<file path="src/rtl/player_mover_if.sv">
// Player update interface between the frame controller, the mover, the
// sin/cos ROM and the map-grid read port.
//   slave  : the mover side (takes the request, drives ROM/grid addresses)
//   master : the environment side (frame controller, ROM and map grid)
// Signals:
//   start, cur_pos_x/y, cur_angle, key_*   request and sampled pose/keys
//   done, next_pos_x/y, next_angle         completion pulse and updated pose
//   trig_angle / trig_cos, trig_sin        ROM address / ROM data (1-cycle latency)
//   grid_x, grid_y / grid_out              grid address / cell contents (1-cycle latency)
interface player_mover_if #(
    parameter int unsigned POS_X_W    = 14,
    parameter int unsigned POS_Y_W    = 13,
    parameter int unsigned ANGLE_W    = 8,
    parameter int unsigned CELL_SHIFT = 8,
    parameter int unsigned TRIG_W     = 8
);
    logic                               start;
    logic                               done;
    logic        [POS_X_W-1:0]          cur_pos_x;
    logic        [POS_Y_W-1:0]          cur_pos_y;
    logic        [ANGLE_W-1:0]          cur_angle;
    logic                               key_fwd;
    logic                               key_back;
    logic                               key_left;
    logic                               key_right;
    logic                               key_strafe_l;
    logic                               key_strafe_r;
    logic        [POS_X_W-1:0]          next_pos_x;
    logic        [POS_Y_W-1:0]          next_pos_y;
    logic        [ANGLE_W-1:0]          next_angle;
    logic        [ANGLE_W-1:0]          trig_angle;
    logic signed [TRIG_W-1:0]           trig_cos;
    logic signed [TRIG_W-1:0]           trig_sin;
    logic        [POS_X_W-CELL_SHIFT-1:0] grid_x;
    logic        [POS_Y_W-CELL_SHIFT-1:0] grid_y;
    logic        [2:0]                  grid_out;

    modport slave (
        input  start, cur_pos_x, cur_pos_y, cur_angle,
        input  key_fwd, key_back, key_left, key_right, key_strafe_l, key_strafe_r,
        input  trig_cos, trig_sin, grid_out,
        output done, next_pos_x, next_pos_y, next_angle,
        output trig_angle, grid_x, grid_y
    );

    modport master (
        output start, cur_pos_x, cur_pos_y, cur_angle,
        output key_fwd, key_back, key_left, key_right, key_strafe_l, key_strafe_r,
        output trig_cos, trig_sin, grid_out,
        input  done, next_pos_x, next_pos_y, next_angle,
        input  trig_angle, grid_x, grid_y
    );
endinterface

</file>
<file path="src/rtl/player_mover.sv">
// Player pose update: on start, samples pose and keys, turns, then moves
// forward/back and strafes along the new heading, sliding along walls
// (full move, else X-only, else Y-only, else stay).
// Ports:
//   clock  system clock, rising edge
//   reset  asynchronous, active-high
//   bus    player_mover_if.slave (request/pose, ROM port, grid port)
module player_mover #(
    parameter int unsigned POS_X_W    = 14,
    parameter int unsigned POS_Y_W    = 13,
    parameter int unsigned ANGLE_W    = 8,
    parameter int unsigned CELL_SHIFT = 8,
    parameter int unsigned TRIG_W     = 8,
    parameter int unsigned MOVE_STEP  = 16,
    parameter int unsigned TURN_STEP  = 2,
    parameter int unsigned INIT_X     = 0,
    parameter int unsigned INIT_Y     = 0,
    parameter int unsigned INIT_ANGLE = 0
) (
    input logic           clock,
    input logic           reset,
    player_mover_if.slave bus
);
    localparam int unsigned GX_W      = POS_X_W - CELL_SHIFT;
    localparam int unsigned GY_W      = POS_Y_W - CELL_SHIFT;
    // f*cos - s*sin spans +-2^TRIG_W, two guard bits cover it.
    localparam int unsigned SUM_W     = TRIG_W + 2;
    localparam int unsigned PROD_W    = SUM_W + 32;
    localparam int unsigned POS_MAX_W = (POS_X_W > POS_Y_W) ? POS_X_W : POS_Y_W;
    localparam int unsigned CAND_W    = ((PROD_W > POS_MAX_W) ? PROD_W : POS_MAX_W) + 1;
    localparam logic signed [PROD_W-1:0] STEP = PROD_W'(MOVE_STEP);

    typedef enum logic [3:0] {
        StIdle, StAngle, StTrigWait, StCalc, StXyReq, StXyChk,
        StXReq, StXChk, StYReq, StYChk, StDone
    } state_e;

    state_e                     state_q;
    logic        [POS_X_W-1:0]  pos_x_q;
    logic        [POS_Y_W-1:0]  pos_y_q;
    logic        [ANGLE_W-1:0]  angle_q;
    logic signed [1:0]          f_q, s_q;
    logic signed [TRIG_W-1:0]   cos_q, sin_q;
    logic        [POS_X_W-1:0]  cand_x_q;
    logic        [POS_Y_W-1:0]  cand_y_q;
    logic                       cand_x_ok_q, cand_y_ok_q;
    logic                       done_q;
    logic        [POS_X_W-1:0]  next_pos_x_q;
    logic        [POS_Y_W-1:0]  next_pos_y_q;
    logic        [ANGLE_W-1:0]  next_angle_q;
    logic        [ANGLE_W-1:0]  trig_angle_q;
    logic        [GX_W-1:0]     grid_x_q;
    logic        [GY_W-1:0]     grid_y_q;

    logic        [ANGLE_W-1:0]  turned_angle;
    logic signed [SUM_W-1:0]    cos_e, sin_e, sum_x, sum_y;
    logic signed [PROD_W-1:0]   dx, dy;
    logic signed [CAND_W-1:0]   cand_x_w, cand_y_w;
    logic        [POS_X_W-1:0]  cand_x;
    logic        [POS_Y_W-1:0]  cand_y;
    logic                       cand_x_ok, cand_y_ok;
    logic                       cell_free;

    function automatic logic signed [1:0] key_dir(input logic plus, input logic minus);
        case ({plus, minus})
            2'b10:   key_dir = 2'sb01;
            2'b01:   key_dir = 2'sb11;
            default: key_dir = 2'sb00;
        endcase
    endfunction

    function automatic logic signed [SUM_W-1:0] apply_dir(input logic signed [1:0] d,
                                                          input logic signed [SUM_W-1:0] v);
        case (d)
            2'sb01:  apply_dir = v;
            2'sb11:  apply_dir = -v;
            default: apply_dir = '0;
        endcase
    endfunction

    // Scale by MOVE_STEP and drop the trig fraction bits, rounding toward -inf.
    function automatic logic signed [PROD_W-1:0] scale(input logic signed [SUM_W-1:0] sum);
        logic signed [PROD_W-1:0] wide;
        wide  = $signed({{(PROD_W-SUM_W){sum[SUM_W-1]}}, sum});
        scale = (wide * STEP) >>> (TRIG_W - 1);
    endfunction

    always_comb begin
        turned_angle = bus.cur_angle;
        if (bus.key_right && !bus.key_left) begin
            turned_angle = bus.cur_angle + ANGLE_W'(TURN_STEP);
        end else if (bus.key_left && !bus.key_right) begin
            turned_angle = bus.cur_angle - ANGLE_W'(TURN_STEP);
        end
    end

    always_comb begin
        cos_e    = {{2{cos_q[TRIG_W-1]}}, cos_q};
        sin_e    = {{2{sin_q[TRIG_W-1]}}, sin_q};
        sum_x    = apply_dir(f_q, cos_e) - apply_dir(s_q, sin_e);
        sum_y    = apply_dir(f_q, sin_e) + apply_dir(s_q, cos_e);
        dx       = scale(sum_x);
        dy       = scale(sum_y);
        cand_x_w = $signed({{(CAND_W-POS_X_W){1'b0}}, pos_x_q})
                 + $signed({{(CAND_W-PROD_W){dx[PROD_W-1]}}, dx});
        cand_y_w = $signed({{(CAND_W-POS_Y_W){1'b0}}, pos_y_q})
                 + $signed({{(CAND_W-PROD_W){dy[PROD_W-1]}}, dy});
        // In range iff every bit above the position width is zero (not negative, < 2^W).
        cand_x_ok = (cand_x_w[CAND_W-1:POS_X_W] == '0);
        cand_y_ok = (cand_y_w[CAND_W-1:POS_Y_W] == '0);
        cand_x    = cand_x_w[POS_X_W-1:0];
        cand_y    = cand_y_w[POS_Y_W-1:0];
        cell_free = (bus.grid_out == '0);
    end

    always_ff @(posedge clock or posedge reset) begin
        if (reset) begin
            state_q      <= StIdle;
            pos_x_q      <= '0;
            pos_y_q      <= '0;
            angle_q      <= '0;
            f_q          <= '0;
            s_q          <= '0;
            cos_q        <= '0;
            sin_q        <= '0;
            cand_x_q     <= '0;
            cand_y_q     <= '0;
            cand_x_ok_q  <= 1'b0;
            cand_y_ok_q  <= 1'b0;
            done_q       <= 1'b0;
            next_pos_x_q <= POS_X_W'(INIT_X);
            next_pos_y_q <= POS_Y_W'(INIT_Y);
            next_angle_q <= ANGLE_W'(INIT_ANGLE);
            trig_angle_q <= '0;
            grid_x_q     <= '0;
            grid_y_q     <= '0;
        end else begin
            done_q <= 1'b0;
            case (state_q)
                StIdle: begin
                    if (bus.start) begin
                        pos_x_q      <= bus.cur_pos_x;
                        pos_y_q      <= bus.cur_pos_y;
                        f_q          <= key_dir(bus.key_fwd, bus.key_back);
                        s_q          <= key_dir(bus.key_strafe_r, bus.key_strafe_l);
                        angle_q      <= turned_angle;
                        trig_angle_q <= turned_angle;
                        state_q      <= StAngle;
                    end
                end
                StAngle: begin
                    if (f_q == 2'sb00 && s_q == 2'sb00) begin
                        next_pos_x_q <= pos_x_q;
                        next_pos_y_q <= pos_y_q;
                        next_angle_q <= angle_q;
                        done_q       <= 1'b1;
                        state_q      <= StDone;
                    end else begin
                        state_q <= StTrigWait;
                    end
                end
                StTrigWait: begin
                    cos_q   <= bus.trig_cos;
                    sin_q   <= bus.trig_sin;
                    state_q <= StCalc;
                end
                StCalc: begin
                    cand_x_q    <= cand_x;
                    cand_y_q    <= cand_y;
                    cand_x_ok_q <= cand_x_ok;
                    cand_y_ok_q <= cand_y_ok;
                    grid_x_q    <= cand_x[POS_X_W-1:CELL_SHIFT];
                    grid_y_q    <= cand_y[POS_Y_W-1:CELL_SHIFT];
                    state_q     <= StXyReq;
                end
                StXyReq: state_q <= StXyChk;
                StXyChk: begin
                    if (cell_free && cand_x_ok_q && cand_y_ok_q) begin
                        next_pos_x_q <= cand_x_q;
                        next_pos_y_q <= cand_y_q;
                        next_angle_q <= angle_q;
                        done_q       <= 1'b1;
                        state_q      <= StDone;
                    end else begin
                        grid_x_q <= cand_x_q[POS_X_W-1:CELL_SHIFT];
                        grid_y_q <= pos_y_q[POS_Y_W-1:CELL_SHIFT];
                        state_q  <= StXReq;
                    end
                end
                StXReq: state_q <= StXChk;
                StXChk: begin
                    if (cell_free && cand_x_ok_q) begin
                        next_pos_x_q <= cand_x_q;
                        next_pos_y_q <= pos_y_q;
                        next_angle_q <= angle_q;
                        done_q       <= 1'b1;
                        state_q      <= StDone;
                    end else begin
                        grid_x_q <= pos_x_q[POS_X_W-1:CELL_SHIFT];
                        grid_y_q <= cand_y_q[POS_Y_W-1:CELL_SHIFT];
                        state_q  <= StYReq;
                    end
                end
                StYReq: state_q <= StYChk;
                StYChk: begin
                    next_pos_x_q <= pos_x_q;
                    next_pos_y_q <= (cell_free && cand_y_ok_q) ? cand_y_q : pos_y_q;
                    next_angle_q <= angle_q;
                    done_q       <= 1'b1;
                    state_q      <= StDone;
                end
                StDone:  state_q <= StIdle;
                default: state_q <= StIdle;
            endcase
        end
    end

    assign bus.done       = done_q;
    assign bus.next_pos_x = next_pos_x_q;
    assign bus.next_pos_y = next_pos_y_q;
    assign bus.next_angle = next_angle_q;
    assign bus.trig_angle = trig_angle_q;
    assign bus.grid_x     = grid_x_q;
    assign bus.grid_y     = grid_y_q;
endmodule

</file>
<file path="src/flat_wrapper.sv">
// flat-port wrapper written by rule: the top's interface ports become plain ports
module player_mover_flat 
#(
    parameter int unsigned POS_X_W    = 14,
    parameter int unsigned POS_Y_W    = 13,
    parameter int unsigned ANGLE_W    = 8,
    parameter int unsigned CELL_SHIFT = 8,
    parameter int unsigned TRIG_W     = 8,
    parameter int unsigned MOVE_STEP  = 16,
    parameter int unsigned TURN_STEP  = 2,
    parameter int unsigned INIT_X     = 0,
    parameter int unsigned INIT_Y     = 0,
    parameter int unsigned INIT_ANGLE = 0
)
  (clock, reset, bus_start, bus_cur_pos_x, bus_cur_pos_y, bus_cur_angle, bus_key_fwd, bus_key_back, bus_key_left, bus_key_right, bus_key_strafe_l, bus_key_strafe_r, bus_trig_cos, bus_trig_sin, bus_grid_out, bus_done, bus_next_pos_x, bus_next_pos_y, bus_next_angle, bus_trig_angle, bus_grid_x, bus_grid_y);
  player_mover_if #(.POS_X_W(POS_X_W), .POS_Y_W(POS_Y_W), .ANGLE_W(ANGLE_W), .CELL_SHIFT(CELL_SHIFT), .TRIG_W(TRIG_W)) bus_i ();
  input logic clock;
  input logic reset;
  input wire logic [$bits(bus_i.start)-1:0] bus_start;
  input wire logic [$bits(bus_i.cur_pos_x)-1:0] bus_cur_pos_x;
  input wire logic [$bits(bus_i.cur_pos_y)-1:0] bus_cur_pos_y;
  input wire logic [$bits(bus_i.cur_angle)-1:0] bus_cur_angle;
  input wire logic [$bits(bus_i.key_fwd)-1:0] bus_key_fwd;
  input wire logic [$bits(bus_i.key_back)-1:0] bus_key_back;
  input wire logic [$bits(bus_i.key_left)-1:0] bus_key_left;
  input wire logic [$bits(bus_i.key_right)-1:0] bus_key_right;
  input wire logic [$bits(bus_i.key_strafe_l)-1:0] bus_key_strafe_l;
  input wire logic [$bits(bus_i.key_strafe_r)-1:0] bus_key_strafe_r;
  input wire logic [$bits(bus_i.trig_cos)-1:0] bus_trig_cos;
  input wire logic [$bits(bus_i.trig_sin)-1:0] bus_trig_sin;
  input wire logic [$bits(bus_i.grid_out)-1:0] bus_grid_out;
  output wire logic [$bits(bus_i.done)-1:0] bus_done;
  output wire logic [$bits(bus_i.next_pos_x)-1:0] bus_next_pos_x;
  output wire logic [$bits(bus_i.next_pos_y)-1:0] bus_next_pos_y;
  output wire logic [$bits(bus_i.next_angle)-1:0] bus_next_angle;
  output wire logic [$bits(bus_i.trig_angle)-1:0] bus_trig_angle;
  output wire logic [$bits(bus_i.grid_x)-1:0] bus_grid_x;
  output wire logic [$bits(bus_i.grid_y)-1:0] bus_grid_y;
  assign bus_i.start = bus_start;
  assign bus_i.cur_pos_x = bus_cur_pos_x;
  assign bus_i.cur_pos_y = bus_cur_pos_y;
  assign bus_i.cur_angle = bus_cur_angle;
  assign bus_i.key_fwd = bus_key_fwd;
  assign bus_i.key_back = bus_key_back;
  assign bus_i.key_left = bus_key_left;
  assign bus_i.key_right = bus_key_right;
  assign bus_i.key_strafe_l = bus_key_strafe_l;
  assign bus_i.key_strafe_r = bus_key_strafe_r;
  assign bus_i.trig_cos = bus_trig_cos;
  assign bus_i.trig_sin = bus_trig_sin;
  assign bus_i.grid_out = bus_grid_out;
  assign bus_done = bus_i.done;
  assign bus_next_pos_x = bus_i.next_pos_x;
  assign bus_next_pos_y = bus_i.next_pos_y;
  assign bus_next_angle = bus_i.next_angle;
  assign bus_trig_angle = bus_i.trig_angle;
  assign bus_grid_x = bus_i.grid_x;
  assign bus_grid_y = bus_i.grid_y;
  player_mover #(.POS_X_W(POS_X_W), .POS_Y_W(POS_Y_W), .ANGLE_W(ANGLE_W), .CELL_SHIFT(CELL_SHIFT), .TRIG_W(TRIG_W), .MOVE_STEP(MOVE_STEP), .TURN_STEP(TURN_STEP), .INIT_X(INIT_X), .INIT_Y(INIT_Y), .INIT_ANGLE(INIT_ANGLE)) u_core (.clock(clock), .reset(reset), .bus(bus_i));
endmodule
</file>
<file path="config.mk">
export PLATFORM = ihp-sg13g2
export DESIGN_NAME = player_mover_flat
export DESIGN_NICKNAME = d
export VERILOG_FILES = /design/src/rtl/player_mover_if.sv /design/src/rtl/player_mover.sv /design/src/flat_wrapper.sv
export SDC_FILE = /design/constraint.sdc
export NUM_CORES = 1
export LEC_CHECK = 0
export BUFFER_PORTS_ARGS = -buffer_cell sg13g2_buf_4
export CORE_UTILIZATION = 60
export DETAILED_ROUTE_END_ITERATION = 8
export PLACE_DENSITY_LB_ADDON = 0.1
export SYNTH_ARGS = -nofsm -noshare
export SYNTH_HDL_FRONTEND = slang
export SYNTH_SLANG_ARGS = --single-unit
</file>
<file path="constraint.sdc">
create_clock -name clock -period 8.2 [get_ports clock]
set_input_delay 0.41 -clock clock [delete_from_list [all_inputs] [get_ports clock]]
set_output_delay 0.41 -clock clock [all_outputs]
set_load 0.02 [all_outputs]
</file>
Yosys cells after proc, flatten, opt, wreduce, memory -nomap -nowiden
Index checks and enable logic that the tools add are counted.
{"block": "word_totals", "regBits": 135, "out_inout_bits": 55}
{"block": "classes", "addsub": 8, "n_eq_ne": 23, "n_mux": 36, "n_reduce_logical": 19}
{"cell": "case mux 10 bit (2 select lines)", "n": 4}
{"cell": "case mux 14 bit (4 select lines)", "n": 1}
{"cell": "two-way mux 13 bit", "n": 4}
{"cell": "case mux 13 bit (4 select lines)", "n": 1}
{"cell": "two-way mux 14 bit", "n": 3}
{"cell": "two-way mux 8 bit", "n": 5}
{"cell": "case mux 4 bit (10 select lines)", "n": 1}
{"cell": "case mux 8 bit (4 select lines)", "n": 1}
{"cell": "zero test 30 bit", "n": 1}
{"cell": "zero test 29 bit", "n": 1}
{"cell": "negator 8 -> 10 bit", "n": 2}
{"cell": "case mux 6 bit (3 select lines)", "n": 1}
{"cell": "adder 15 x 7 -> 16 bit", "n": 1}
{"cell": "equality test 4 x 3 -> 1 bit, second input constant", "n": 4}
{"cell": "adder 14 x 7 -> 15 bit", "n": 1}
{"cell": "case mux 5 bit (3 select lines)", "n": 1}
{"cell": "two-way mux 4 bit", "n": 3}
{"cell": "two-way mux 6 bit", "n": 2}
{"cell": "adder 10 bit", "n": 1}
{"cell": "two-way mux 5 bit", "n": 2}
{"cell": "subtractor 10 bit", "n": 1}
{"cell": "adder 8 x 2 -> 8 bit, second input constant", "n": 1}
{"cell": "equality test 2 x 1 -> 1 bit, second input constant", "n": 4}
{"cell": "equality test 2 bit, second input constant", "n": 4}
{"cell": "20 further kinds", "n": 36}

Logic depth before layout (Yosys ltp)
Gate-level depths: netlist of the first run.
{"block": "logic_depth", "depth_word": 5, "mapped_depth": 19}

Worst setup path after synthesis of the first run
OpenSTA, ideal clock, no wires.
{"block": "synth_path", "kind": "register to register", "from": "register u_core.cos_q[2]", "to": "register u_core.cand_x_ok_q", "arrival_time_ns": 2.288, "path_slack_ns": 5.790, "path_stages_with_launch": 20, "period_less_slack_ns": 2.410, "path_cell_list": "dfrbpq_1 -> buf_8 -> or3_1 -> buf_2 -> a21o_1 -> a221oi_1 -> buf_1 -> a21oi_1 -> a221oi_1 -> buf_2 -> nor3_2 -> o21ai_1 -> xnor2_1 -> a21oi_1 -> a221oi_1 -> buf_2 -> and2_1 -> buf_8 -> a22oi_1 -> mux2_1"}
{"block": "synth_between", "elab_chain_cells": 5}
{"element": "start, declared", "line_no": "player_mover.sv:43", "text": "logic signed [TRIG_W-1:0] cos_q, sin_q;"}
{"element": "start signal, assigned", "line_no": "player_mover.sv:163", "text": "cos_q <= bus.trig_cos;"}
{"element": "negator 8 -> 10 bit", "line_no": "player_mover.sv:76", "text": "2'sb11: apply_dir = -v;"}
{"element": "case mux 10 bit (2 select lines) (*)", "line_no": "player_mover.sv:74", "text": "case (d)"}
{"element": "subtractor 10 bit (*)", "line_no": "player_mover.sv:100", "text": "sum_x = apply_dir(f_q, cos_e) - apply_dir(s_q, sin_e);"}
{"element": "adder 15 x 7 -> 16 bit (*)", "line_no": "player_mover.sv:105", "text": "+ $signed({{(CAND_W-PROD_W){dx[PROD_W-1]}}, dx});"}
{"element": "zero test 29 bit (*)", "line_no": "player_mover.sv:109", "text": "cand_x_ok = (cand_x_w[CAND_W-1:POS_X_W] == '0);"}
{"element": "end signal, assigned", "line_no": "player_mover.sv:170", "text": "cand_x_ok_q <= cand_x_ok;"}
{"element": "end, declared", "line_no": "player_mover.sv:46", "text": "logic cand_x_ok_q, cand_y_ok_q;"}
Every way passes the cells marked *; elsewhere a longest branch is shown, timed or not.
A chain may end at the register's enable or synchronous reset.

Final worst setup path of the first run
{"block": "layout_path", "from": "register u_core.sin_q[1]", "to": "register u_core.cand_x_ok_q"}
{"block": "layout_between", "elab_chain_cells": 5}
{"element": "start, declared", "line_no": "player_mover.sv:43"}
{"element": "start signal, assigned", "line_no": "player_mover.sv:164", "text": "sin_q <= bus.trig_sin;"}
{"element": "negator 8 -> 10 bit", "line_no": "player_mover.sv:76"}
{"element": "case mux 10 bit (2 select lines) (*)", "line_no": "player_mover.sv:74"}
{"element": "subtractor 10 bit (*)", "line_no": "player_mover.sv:100"}
{"element": "adder 15 x 7 -> 16 bit (*)", "line_no": "player_mover.sv:105"}
{"element": "zero test 29 bit (*)", "line_no": "player_mover.sv:109"}
Marks and branches as above.

==> results.txt, run 1 <==
----------------------------------------------------
[Setup path]
  Largest driver fanout on the critical path ... 8
  Buffer and inverter count on the worst path ... 2
  Critical Path End Type ... flip-flop
  Required time worst endpoint ... 8450 ps
  Crit-path max cell delay ... 470 ps
  Cell at the slowest stage of the critical path ... sg13g2_a221oi_1
  Data arrival time of the worst path ... 3490 ps
  Category of cells accounting for the largest share of critical-path delay ... compound AO/OA/AOI/OAI gates
  Series of cell instances along the critical path ... buf_1 > nor3_2 > buf_1 > and4_1 > or4_1 > a21o_1 > a221oi_1 > nor3_2 > o21ai_1 > xnor2_1 > a21oi_1 > a221oi_1 > and2_1 > a22oi_1 > mux2_1
  Category of the worst setup path launch point ... flip-flop
  Critical path class ... flip-flop to flip-flop

[Cells and area]
  Final layout net count ... 1,317
  Most used cells in the layout excluding fill and tap cells ... 135 x sg13g2_dfrbpq_1, 117 x sg13g2_buf_4, 100 x sg13g2_buf_1, 96 x sg13g2_nand2_1, 89 x sg13g2_a21oi_1
  Fill cell count ... roughly 1,200
  Number of diodes added for antenna fixing ... 0
  Share of layout cells above drive strength 1 ... roughly 15%
  Synthesis-to-finish area growth ... 17.1%
  Commonest non-fill, non-tap cell in the layout ... sg13g2_dfrbpq_1

[Die]
  Initial core utilization ... 62.0%
  Die span in y ... 202 um
  DIE WIDTH ... 202 um
  Die Footprint ... 0.0409 sq mm
  Site row count ... 43
  Ports placed on the boundary ... 118
  Area of the core ... 0.0271 sq mm
  Tap cell count ... 0

[Routing]
  Number of detailed-routing iterations run before antenna repair ... 5
  DR DRC count ... 0
  Routed wl Metal3 ... 13.9 mm
  Total number of vias ... 8,186
  Initial drt markers ... 548
  Via-per-instance ratio ... about 6.5
  DRT antenna net count ... 0
  Routed length on Metal2 ... 17.3 mm
  Final routed wire length divided by cell count ... 25.8 um
  Routed length on Metal4 ... around 1.2 mm
  Routed wire length ... 32.5 mm

[Clocking]
  Clk sink count ... 135
  Clock buffer depth ... 3
  Number of buffers inserted by hold repair at cts ... 0
  Total number of H-tree levels ... 5
  Root Driver ... sg13g2_buf_8
  Clock-pin slew reported for the worst setup and hold paths after clock tree synthesis ... approximately 30 ps
  Total setup buffers inserted after CTS ... 0
  Number of cells upsized or downsized after cts ... 0
  Clock latency on the worst-skew pair ... ~370 ps
  Cts bufs inserted ... between 40 and 50
  Clock tree from TritonCTS ... built

[Yosys]
  Syn Inst Count ... 1,103
  Synthesized Nets ... 1,166
  Area of the mapped netlist ... 0.0168 sq mm
  Warning count from the yosys run ... 1
  Dominant cells by area after synthesis ... sg13g2_dfrbpq_1 39%, sg13g2_mux2_1 8.9%, sg13g2_a21oi_1 4.8%, sg13g2_o21ai_1 4.6%, sg13g2_nand2_1 4.2%
  Flip-flop and latch count after synthesis ... 135
  Cell type contributing the most total cell area after synthesis ... sg13g2_dfrbpq_1
  Netlist cell types ... 34
  Seq/Total Area, Yosys ... 39.4%
  Mean instance size in the synthesized netlist ... 15.2 sq um
  Share of the synthesized area in the top cell type ... about two fifths

[STA]
  Part of the cycle the worst path needs ... 39.5%
  Worst-margin pin slew ... 511 ps
  Minimum period implied by the final worst setup slack ... roughly 3200 ps
  Number of max-slew violations in the final report ... 0
  Slew HR ... 79.6%
  Post-Route Setup TNS ... 0 ps
  Timing-limited maximum frequency ... 0.309 GHz
  Unrepaired setup endpoints after global routing ... no
  Worst clock skew ... 7.92 ps
  Final count of negative-setup-slack endpoints ... 0
  Final hold violation count ... 0
  Number of max-fanout violations in the final report ... 1

[Global route]
  Largest net degree at the start of global routing ... 17
  Number of global-route vias before repair ... 8,156
  Global-route wire length before repair ... between 50 and 60 mm
  Total congestion overflow after global routing ... 0
  Global-route usage over all layers ... 10.6%
  Antenna violations before repair ... 0

[Flow run]
  Number of max-cap violations ... 0

[Status]
  Outcome ... finished, violations left
  Violations in the final reports ... max-fanout violations

[Worst hold path]
  Hold Crit Class ... input port to flip-flop

[Placement]
  Number of port buffers ... around 120
  Routability-driven placement congestion ratio ... 0.512
  HPWL Detailed ... between 20 and 25 mm

----------------------------------------------------
-- kinds of logic after synthesis --
family,Yosys count,share of synthesized area (%)
AO/OA/AOI/OAI,238,14.3
XOR/XNOR,66,5.71
buffers and inverters,151,7.60
flip-flops,135,39.4
multiplexers,82,8.86
AND/OR/NAND/NOR,431,24.2
-- sequential cells by signal, indices dropped and copies added (netlist names) --
signal / flops
u_core.bus.grid_x: 6
u_core.bus.grid_y: 5
u_core.cand_y_q: 13
u_core.cos_q: 8
u_core.bus.next_pos_x: 14
u_core.sin_q: 8
u_core.bus.done: 1
u_core.state_q: 4
u_core.f_q: 2
u_core.s_q: 2
u_core.bus.next_pos_y: 13
u_core.angle_q: 8
u_core.cand_x_ok_q: 1
u_core.pos_y_q: 13
u_core.pos_x_q: 14
u_core.cand_y_ok_q: 1
u_core.cand_x_q: 14
u_core.bus.next_angle: 8
-- final cells by class --
| class | instances | area [sq um] | area share, % |
|---|---|---|---|
| multi-input cells | 817 | 8900 | 45.3 |
| clock inverters | 7 | 38.1 | 0.194 |
| clock buffers | 49 | 1500 | 7.65 |
| repair buffers | 217 | 2420 | 12.3 |
| inverters | 34 | 185 | 0.941 |
| flip-flops and latches | 135 | 6610 | 33.6 |
-- per-stage QoR --
step / instance area, sq um / util (%) / hold WS, ps / setup WS [ps] / instances
2_1_floorplan: 16800 / - / 261 / 5280 / 1103
3_3_place_gp: 18100 / 66.9 / 270 / 5130 / 1203
3_5_place_dp: 18100 / 66.9 / 276 / 5010 / 1203
4_1_cts: 19700 / 72.6 / 203 / 5000 / 1259
5_1_grt: 19700 / 72.6 / 192 / 4710 / 1259
6_report: 19700 / 72.6 / 229 / 4960 / 1259
-- cell usage after synthesis --
master           instances
sg13g2_nand3_1          29
sg13g2_mux2_1           82
sg13g2_nand2_2           3
sg13g2_a21oi_1          89
sg13g2_nand2b_1         28
sg13g2_buf_2            18
sg13g2_buf_1            79
sg13g2_nor3_1           46
sg13g2_o21ai_1          85
sg13g2_inv_1            34
sg13g2_xor2_1           25
sg13g2_nor3_2            6
sg13g2_buf_4            13
sg13g2_nand2_1          96
sg13g2_nor4_1           19
sg13g2_and3_1            8
sg13g2_or4_1            17
sg13g2_nor2b_1          22
sg13g2_nor4_2            7
sg13g2_nand2b_2          1
sg13g2_xnor2_1          41
sg13g2_dfrbpq_1        135
sg13g2_or3_1            11
sg13g2_a22oi_1          19
sg13g2_a221oi_1         21
sg13g2_or4_2             1
sg13g2_a21o_1           24
sg13g2_nand3b_1          5
sg13g2_nand4_1          18
sg13g2_and2_1           33
sg13g2_and4_1            7
sg13g2_buf_8             7
sg13g2_nor2_1           63
sg13g2_or2_1            11
-- tightest hold or removal path: stages --
cell and delay [ps]:
sg13g2_buf_4 60, sg13g2_nand2b_1 40, sg13g2_o21ai_1 50
-- metal layers --
metal / track usage (%) / vias to the layer above / part of all wire, %
Metal1: - / 4268 / -
Metal2: 27.3 / 3647 / 53
Metal3: 16.4 / 260 / 43
Metal4: 0 / 11 / 3.8
Metal5: 0 / - / 0.19
-- worst paths after layout --
path	from	slack, ps	end	depth (start not counted)
max	u_core.sin_q[1]	4960	u_core.cand_x_ok_q	15
min	bus_key_back	230	u_core.f_q[1]	3
max reg2reg	u_core.sin_q[1]	4960	u_core.cand_x_ok_q	15
min reg2reg	u_core.cand_y_q[6]	280	u_core.cand_y_q[6]	2
max in group asynchronous	reset	6860	u_core.bus.next_pos_y[3]	6
min in group asynchronous	reset	330	u_core.bus.next_angle[7]	2
Power of run 1 is not shown: default switching activity piles up to over one toggle a cycle in this logic, so the estimate is an artifact.
==> inputs of run 2 (changes only) <==
clock period = 3.2 ns   (was 8.2 ns; I/O delays follow)
==> run 2 against run 1 <==
The flow still finishes with violations (max-fanout violations). Via count is 3.8% higher. Worst setup slack worse by 4700 ps. Die area stayed put. Fmax is 10% higher. Global-route usage is 0.20 points higher. Routed wire length is 3.1% higher. Critical endpoint is now u_core.bus.grid_x[1].
==> results.txt, run 2 (synthesized netlist as in run 1, its figures left out) <==
----------------------------------------------------
[Status]
  Outcome ... finished, violations left
  Violations in the final reports ... max-fanout violations

[Clocking]
  Root Driver ... sg13g2_buf_8
  Clock tree from TritonCTS ... built
  Clock latency on the worst-skew pair ... 370 ps
  Total number of H-tree levels ... 5
  Clk sink count ... roughly 140
  Cts bufs inserted ... 49
  Clock buffer depth ... 3
  Clock-pin slew reported for the worst setup and hold paths after clock tree synthesis ... 30 ps

[STA]
  Worst clock skew ... 19.3 ps
  Worst-margin pin slew ... 384 ps
  Post-Route Setup TNS ... 0 ps
  Minimum period implied by the final worst setup slack ... ~2900 ps
  Final count of negative-setup-slack endpoints ... 0
  Number of max-fanout violations in the final report ... 1
  Timing-limited maximum frequency ... between 0.3 and 0.4 GHz
  Unrepaired setup endpoints after global routing ... no
  Worst setup margin ... 265 ps
  Final hold violation count ... 0
  Part of the cycle the worst path needs ... 91.7%
  Slew HR ... 84.7%
  Number of max-slew violations in the final report ... 0

[Routing]
  Routed wire length ... 33.5 mm
  DR DRC count ... 0
  Number of detailed-routing iterations run before antenna repair ... 4
  Final routed wire length divided by cell count ... 25.3 um
  Initial drt markers ... 541
  DRT antenna net count ... 0
  Total number of vias ... between 8,000 and 9,000
  Via-per-instance ratio ... 6.42

[Worst hold path]
  Hold Crit Class ... input port to flip-flop
  Hold path endpoint ... u_core.f_q[1]
  Hold Crit Start ... bus_key_fwd
  Cell depth of the worst min-delay path ... 3

[Global route]
  Number of global-route vias before repair ... between 8,000 and 9,000
  Metal2 Use GR ... between 20 and 30%
  Antenna violations before repair ... 0
  Most utilized layer in the global route result ... Metal2
  Global-route usage over all layers ... 10.8%
  GRT Metal3 Usage ... 16.9%
  Total congestion overflow after global routing ... 0
  Global-route wire length before repair ... 53.5 mm
  Metal4 track utilization from global routing ... less than 1%
  Largest net degree at the start of global routing ... 17

[Die]
  Die span in y ... 202 um
  DIE WIDTH ... a little over 200 um
  Area of the core ... about 0.027 sq mm
  Ports placed on the boundary ... 118
  Site row count ... 43
  Initial core utilization ... 62.0%
  Die Footprint ... approximately 0.041 sq mm
  Tap cell count ... 0

[Setup path]
  Largest driver fanout on the critical path ... 8
  Critical R2R Capture ... u_core.bus.grid_x[1]
  Data arrival time of the worst path ... 3180 ps
  Path depth of the worst reg2reg path ... 17
  Critical Path End Type ... flip-flop
  Startpoint of the worst-slack reg-to-reg timing path ... u_core.sin_q[0]
  Required time worst endpoint ... 3450 ps
  Setup slack, reg-to-reg ... 260 ps
  Critical path class ... flip-flop to flip-flop
  Category of the worst setup path launch point ... flip-flop

[Placement]
  Routability-driven placement congestion ratio ... 0.520
  Post-placement worst setup slack ... 193 ps
  HPWL Detailed ... 24.5 mm
  Number of port buffers ... 117

[Cells and area]
  Final cell utilization of the core ... between 70% and 80%
  Final layout net count ... about 1,400
  Synthesis-to-finish area growth ... 22.8%
  Commonest non-fill, non-tap cell in the layout ... sg13g2_dfrbpq_1
  Fill cell count ... roughly 1,200
  Number of diodes added for antenna fixing ... 0
  Most used cells in the layout excluding fill and tap cells ... 135 x sg13g2_dfrbpq_1, 118 x sg13g2_buf_4, 106 x sg13g2_buf_1, 96 x sg13g2_nand2_1, 89 x sg13g2_a21oi_1
  Share of layout cells above drive strength 1 ... between 10% and 20%

[Flow run]
  Number of max-cap violations ... 0

----------------------------------------------------
## run 2: worst max-delay path by stage
stage                                       to  slack [ps]  depth (start not counted)             from
final                     u_core.bus.grid_x[1]         260                         17  u_core.sin_q[0]
after global routing        u_core.cand_x_ok_q          20                         15  u_core.sin_q[0]
after CTS                  u_core.cand_y_q[12]         190                         15  u_core.sin_q[1]
after global placement    u_core.bus.grid_x[1]         280                         14  u_core.cos_q[2]
after floorplan              u_core.angle_q[0]         530                          1            reset
after detailed placement   u_core.cand_y_q[12]         190                         15  u_core.sin_q[1]
## run 2: stage by stage
step / std cells / instance area (sq um) / hold slack (ps)
5_1_grt: 1323 / 20600 / 14.3
3_3_place_gp: 1209 / 18200 / 271
6_report: 1323 / 20600 / 22.4
4_1_cts: 1312 / 20500 / 2.08
2_1_floorplan: 1103 / 16800 / 261
3_5_place_dp: 1209 / 18200 / 275
## run 2: worst max-delay path, stage by stage, from the launching register on
cell and delay [ps]:
sg13g2_dfrbpq_1 220, sg13g2_buf_1 190, sg13g2_or4_1 200, sg13g2_nand4_1 170, sg13g2_a221oi_1 270, sg13g2_a21o_1 150
sg13g2_a221oi_1 40, sg13g2_buf_2 130, sg13g2_buf_1 80, sg13g2_o21ai_1 100, sg13g2_and2_1 140, sg13g2_a22oi_1 120
sg13g2_a21o_1 180, sg13g2_a221oi_1 260, sg13g2_buf_2 200, sg13g2_nor4_1 80, sg13g2_or4_2 220, sg13g2_nand3_1 60
## run 2: layout make-up
| class | instances | area (sq um) | area share (%) |
|---|---|---|---|
| Clock buffer | 49 | 1500 | 7.29 |
| Sequential cell | 135 | 6610 | 32.1 |
| Timing Repair Buffer | 281 | 3380 | 16.4 |
| Inverter | 34 | 185 | 0.897 |
| Multi-Input combinational cell | 817 | 8900 | 43.1 |
| Clock inverter | 7 | 38.1 | 0.185 |
## run 2: what timing repair did
action | in CTS | in global routing
endpoints found under the setup margin | 0 | 25
hold buffers | 47 | 6
setup buffers | 0 | 5
hold endpoints to repair | 46 | 6
resized for setup | 0 | 1
## run 2: routing by layer
| metal | vias up | part of all wire (%) | wire (um) |
|---|---|---|---|
| Metal1 | 4385 | - | - |
| Metal4 | 0 | 3.2 | 1090 |
| Metal3 | 209 | 44 | 14700 |
| Metal2 | 3899 | 53 | 17700 |
| Metal5 | - | 0 | 0 |
Power of run 2 is left out for the same reason.
==> inputs of run 3 (changes only) <==
CORE_UTILIZATION = 54   (was 60)
clock period = 2.5 ns   (was 3.2 ns; I/O delays follow)
==> run 3 against run 2 <==
The run ends with max-fanout violations, negative setup slack unresolved. Flip-flop and latch count unchanged. Fmax increased by 14%. Via count increased by 8.0%. First-iteration DRC count decreased by 9.1%. Die area increased by 9.1%. Worst setup slack got worse by 330 ps. Sequential share of layout area decreased by 2.6 points. Hold slack improved by 2.3 ps. Routed wire length increased by 7.9%. Final cell count increased by 15%. Critical path depth increased by 1. Critical endpoint unchanged.
==> results.txt, run 3 (synthesized netlist as in run 1, its figures left out) <==
----------------------------------------------------
[Setup path]
  Startpoint of the worst-slack reg-to-reg timing path ... u_core.s_q[0]
  Series of cell instances along the critical path ... buf_2 > buf_1 > nand4_1 > a221oi_1 > buf_1 > buf_1 > inv_1 > nand2_1 > and3_1 > buf_1 > nor3_2 > a22oi_1 > a21o_1 > a221oi_1 > buf_2 > and4_1 > or4_2 > nand3_1
  Data arrival time of the worst path ... 2810 ps
  Category of the worst setup path launch point ... flip-flop
  Most Frequent Cell on Critical Path ... sg13g2_buf_1
  Cell at the slowest stage of the critical path ... sg13g2_a221oi_1
  Crit-path max cell delay ... 270 ps
  Largest driver fanout on the critical path ... 7
  Buffer and inverter count on the worst path ... 7
  Setup slack, reg-to-reg ... -60 ps
  Beginning of the critical path ... u_core.s_q[0]
  Critical path class ... flip-flop to flip-flop
  Required time worst endpoint ... approximately 2800 ps
  Critical Path End Type ... flip-flop
  Category of cells accounting for the largest share of critical-path delay ... simple AND/OR/NAND/NOR gates

[Cells and area]
  Final layout net count ... 1,586
  Number of diodes added for antenna fixing ... 0
  Post-layout instance count excluding filler cells ... 1,528
  Synthesis-to-finish area growth ... 34.0%
  Final cell utilization of the core ... 73.6%
  Commonest non-fill, non-tap cell in the layout ... sg13g2_buf_1
  Area taken by flip-flops and latches ... 0.00663 sq mm
  Area of combinational cells with multiple inputs ... 0.00907 sq mm
  Fill cell count ... 1,391
  Most used cells in the layout excluding fill and tap cells ... 261 x sg13g2_buf_1, 127 x sg13g2_dfrbpq_1, 121 x sg13g2_buf_4, 95 x sg13g2_nand2_1, 85 x sg13g2_o21ai_1
  Share of layout cells above drive strength 1 ... around 18%

[Routing]
  Routed wl Metal3 ... 15.3 mm
  Routed wire length ... roughly 36 mm
  Initial drt markers ... 492
  Total number of vias ... ~9,200
  Number of detailed-routing iterations run before antenna repair ... 4
  Final routed wire length divided by cell count ... 23.6 um
  Via-per-instance ratio ... 6.00
  Routed length on Metal2 ... 19.7 mm
  DRT antenna net count ... 0
  DR DRC count ... 0
  Routed length on Metal4 ... 1.14 mm

[Status]
  Violations in the final reports ... max-fanout violations, negative setup slack
  Outcome ... finished, violations left

[STA]
  Worst-margin pin slew ... roughly 440 ps
  Final count of negative-setup-slack endpoints ... 13
  Timing-limited maximum frequency ... 0.390 GHz
  Part of the cycle the worst path needs ... 103%
  Hold Slack ... 24.7 ps
  Final hold violation count ... 0
  Worst clock skew ... 21.9 ps
  Number of max-slew violations in the final report ... 0
  Minimum period implied by the final worst setup slack ... 2560 ps
  Unrepaired setup endpoints after global routing ... yes
  Slew HR ... 82.3%
  Worst setup margin ... -64.2 ps
  Post-Route Setup TNS ... -472 ps
  Number of max-fanout violations in the final report ... 1

[Worst hold path]
  Hold Crit Start ... bus_start
  Hold Crit Class ... input port to flip-flop

[Global route]
  Antenna violations before repair ... 0
  Global-route wire length before repair ... 57.9 mm
  Global-route usage over all layers ... 10.8%
  Total congestion overflow after global routing ... 0
  Number of global-route vias before repair ... roughly 9,100
  Largest net degree at the start of global routing ... 17

[Clocking]
  Clock buffer depth ... 3
  Clock latency on the worst-skew pair ... 380 ps
  Clk sink count ... 135
  Cts bufs inserted ... 49
  Clock-pin slew reported for the worst setup and hold paths after clock tree synthesis ... 30 ps
  Total number of H-tree levels ... 5
  Clock tree from TritonCTS ... built
  Root Driver ... sg13g2_buf_8

[Die]
  Site row count ... 46
  Tap cell count ... 0
  Die span in y ... 211 um
  Initial core utilization ... 55.0%
  Area of the core ... about 0.031 sq mm
  Ports placed on the boundary ... 118
  DIE WIDTH ... 211 um
  Die Footprint ... 0.0447 sq mm

[Placement]
  Placed Cells incl. Taps ... 1,363
  Number of port buffers ... 117
  Routability-driven placement congestion ratio ... just over 0.5
  HPWL Detailed ... 26.9 mm

[Flow run]
  Number of max-cap violations ... 0

----------------------------------------------------
[run 3: cell types whose count changed in the layout (fill, tap and decap cells not counted), moves of 4 or more]
cell and change:
sg13g2_a21oi_1 -6, sg13g2_a21oi_2 +6, sg13g2_buf_1 +155, sg13g2_buf_2 +39
sg13g2_buf_8 +4, sg13g2_dfrbpq_1 -8, sg13g2_dfrbpq_2 +8, sg13g2_dlygate4sd3_1 +4
sg13g2_nor3_1 -6, sg13g2_nor3_2 +6, sg13g2_nor4_1 -7, sg13g2_nor4_2 +7
[run 3: path summary, 6_finish.rpt]
kind | to | cells after the start
min in group asynchronous | u_core.bus.next_pos_x[0] | 3
max reg2reg | u_core.bus.grid_x[1] | 18
max | u_core.bus.grid_x[1] | 18
min reg2reg | u_core.cand_x_q[4] | 2
max in group asynchronous | u_core.cand_x_q[11] | 6
min | u_core.state_q[0] | 3
[run 3: per-layer routing]
layer / vias up / share of wire (%) / GRT usage (%)
Metal5: - / 0 / 0
Metal4: 0 / 3.2 / 0
Metal3: 241 / 42 / 16.4
Metal2: 4129 / 54 / 27.8
Metal1: 4805 / - / -
[run 3: through the flow]
stage                     instance area (sq um)  setup slack (ps)
after floorplan                           16800              90.3
after global placement                    19400             -91.2
after detailed placement                  19400              -141
after CTS                                 22000              1.82
after global routing                      22500              -246
final                                     22500             -64.2
[run 3: worst reg2reg max path: cells and delay by family, from the launching register on]
family | cells | stage delay, ps
and+or+nand+nor | 7 | 880
buffers and inverters | 7 | 690
AOI/OAI and AO/OA | 4 | 660
DFF | 1 | 230
[run 3: final cells by class]
cell class,instances,area share (%)
clock buffers,49,6.69
inverters,34,0.831
clock inverters,7,0.169
multi-input cells,817,40.3
repair buffers,486,22.5
flip-flops and latches,135,29.5
[run 3: timing repair]
item	in CTS	in global routing
setup buffers	22	30
endpoints found under the hold margin	54	3
endpoints found under the setup margin	27	30
resized for setup	8	42
hold buffers	56	1
pin swaps	19	70
Power of run 3 is left out for the same reason.
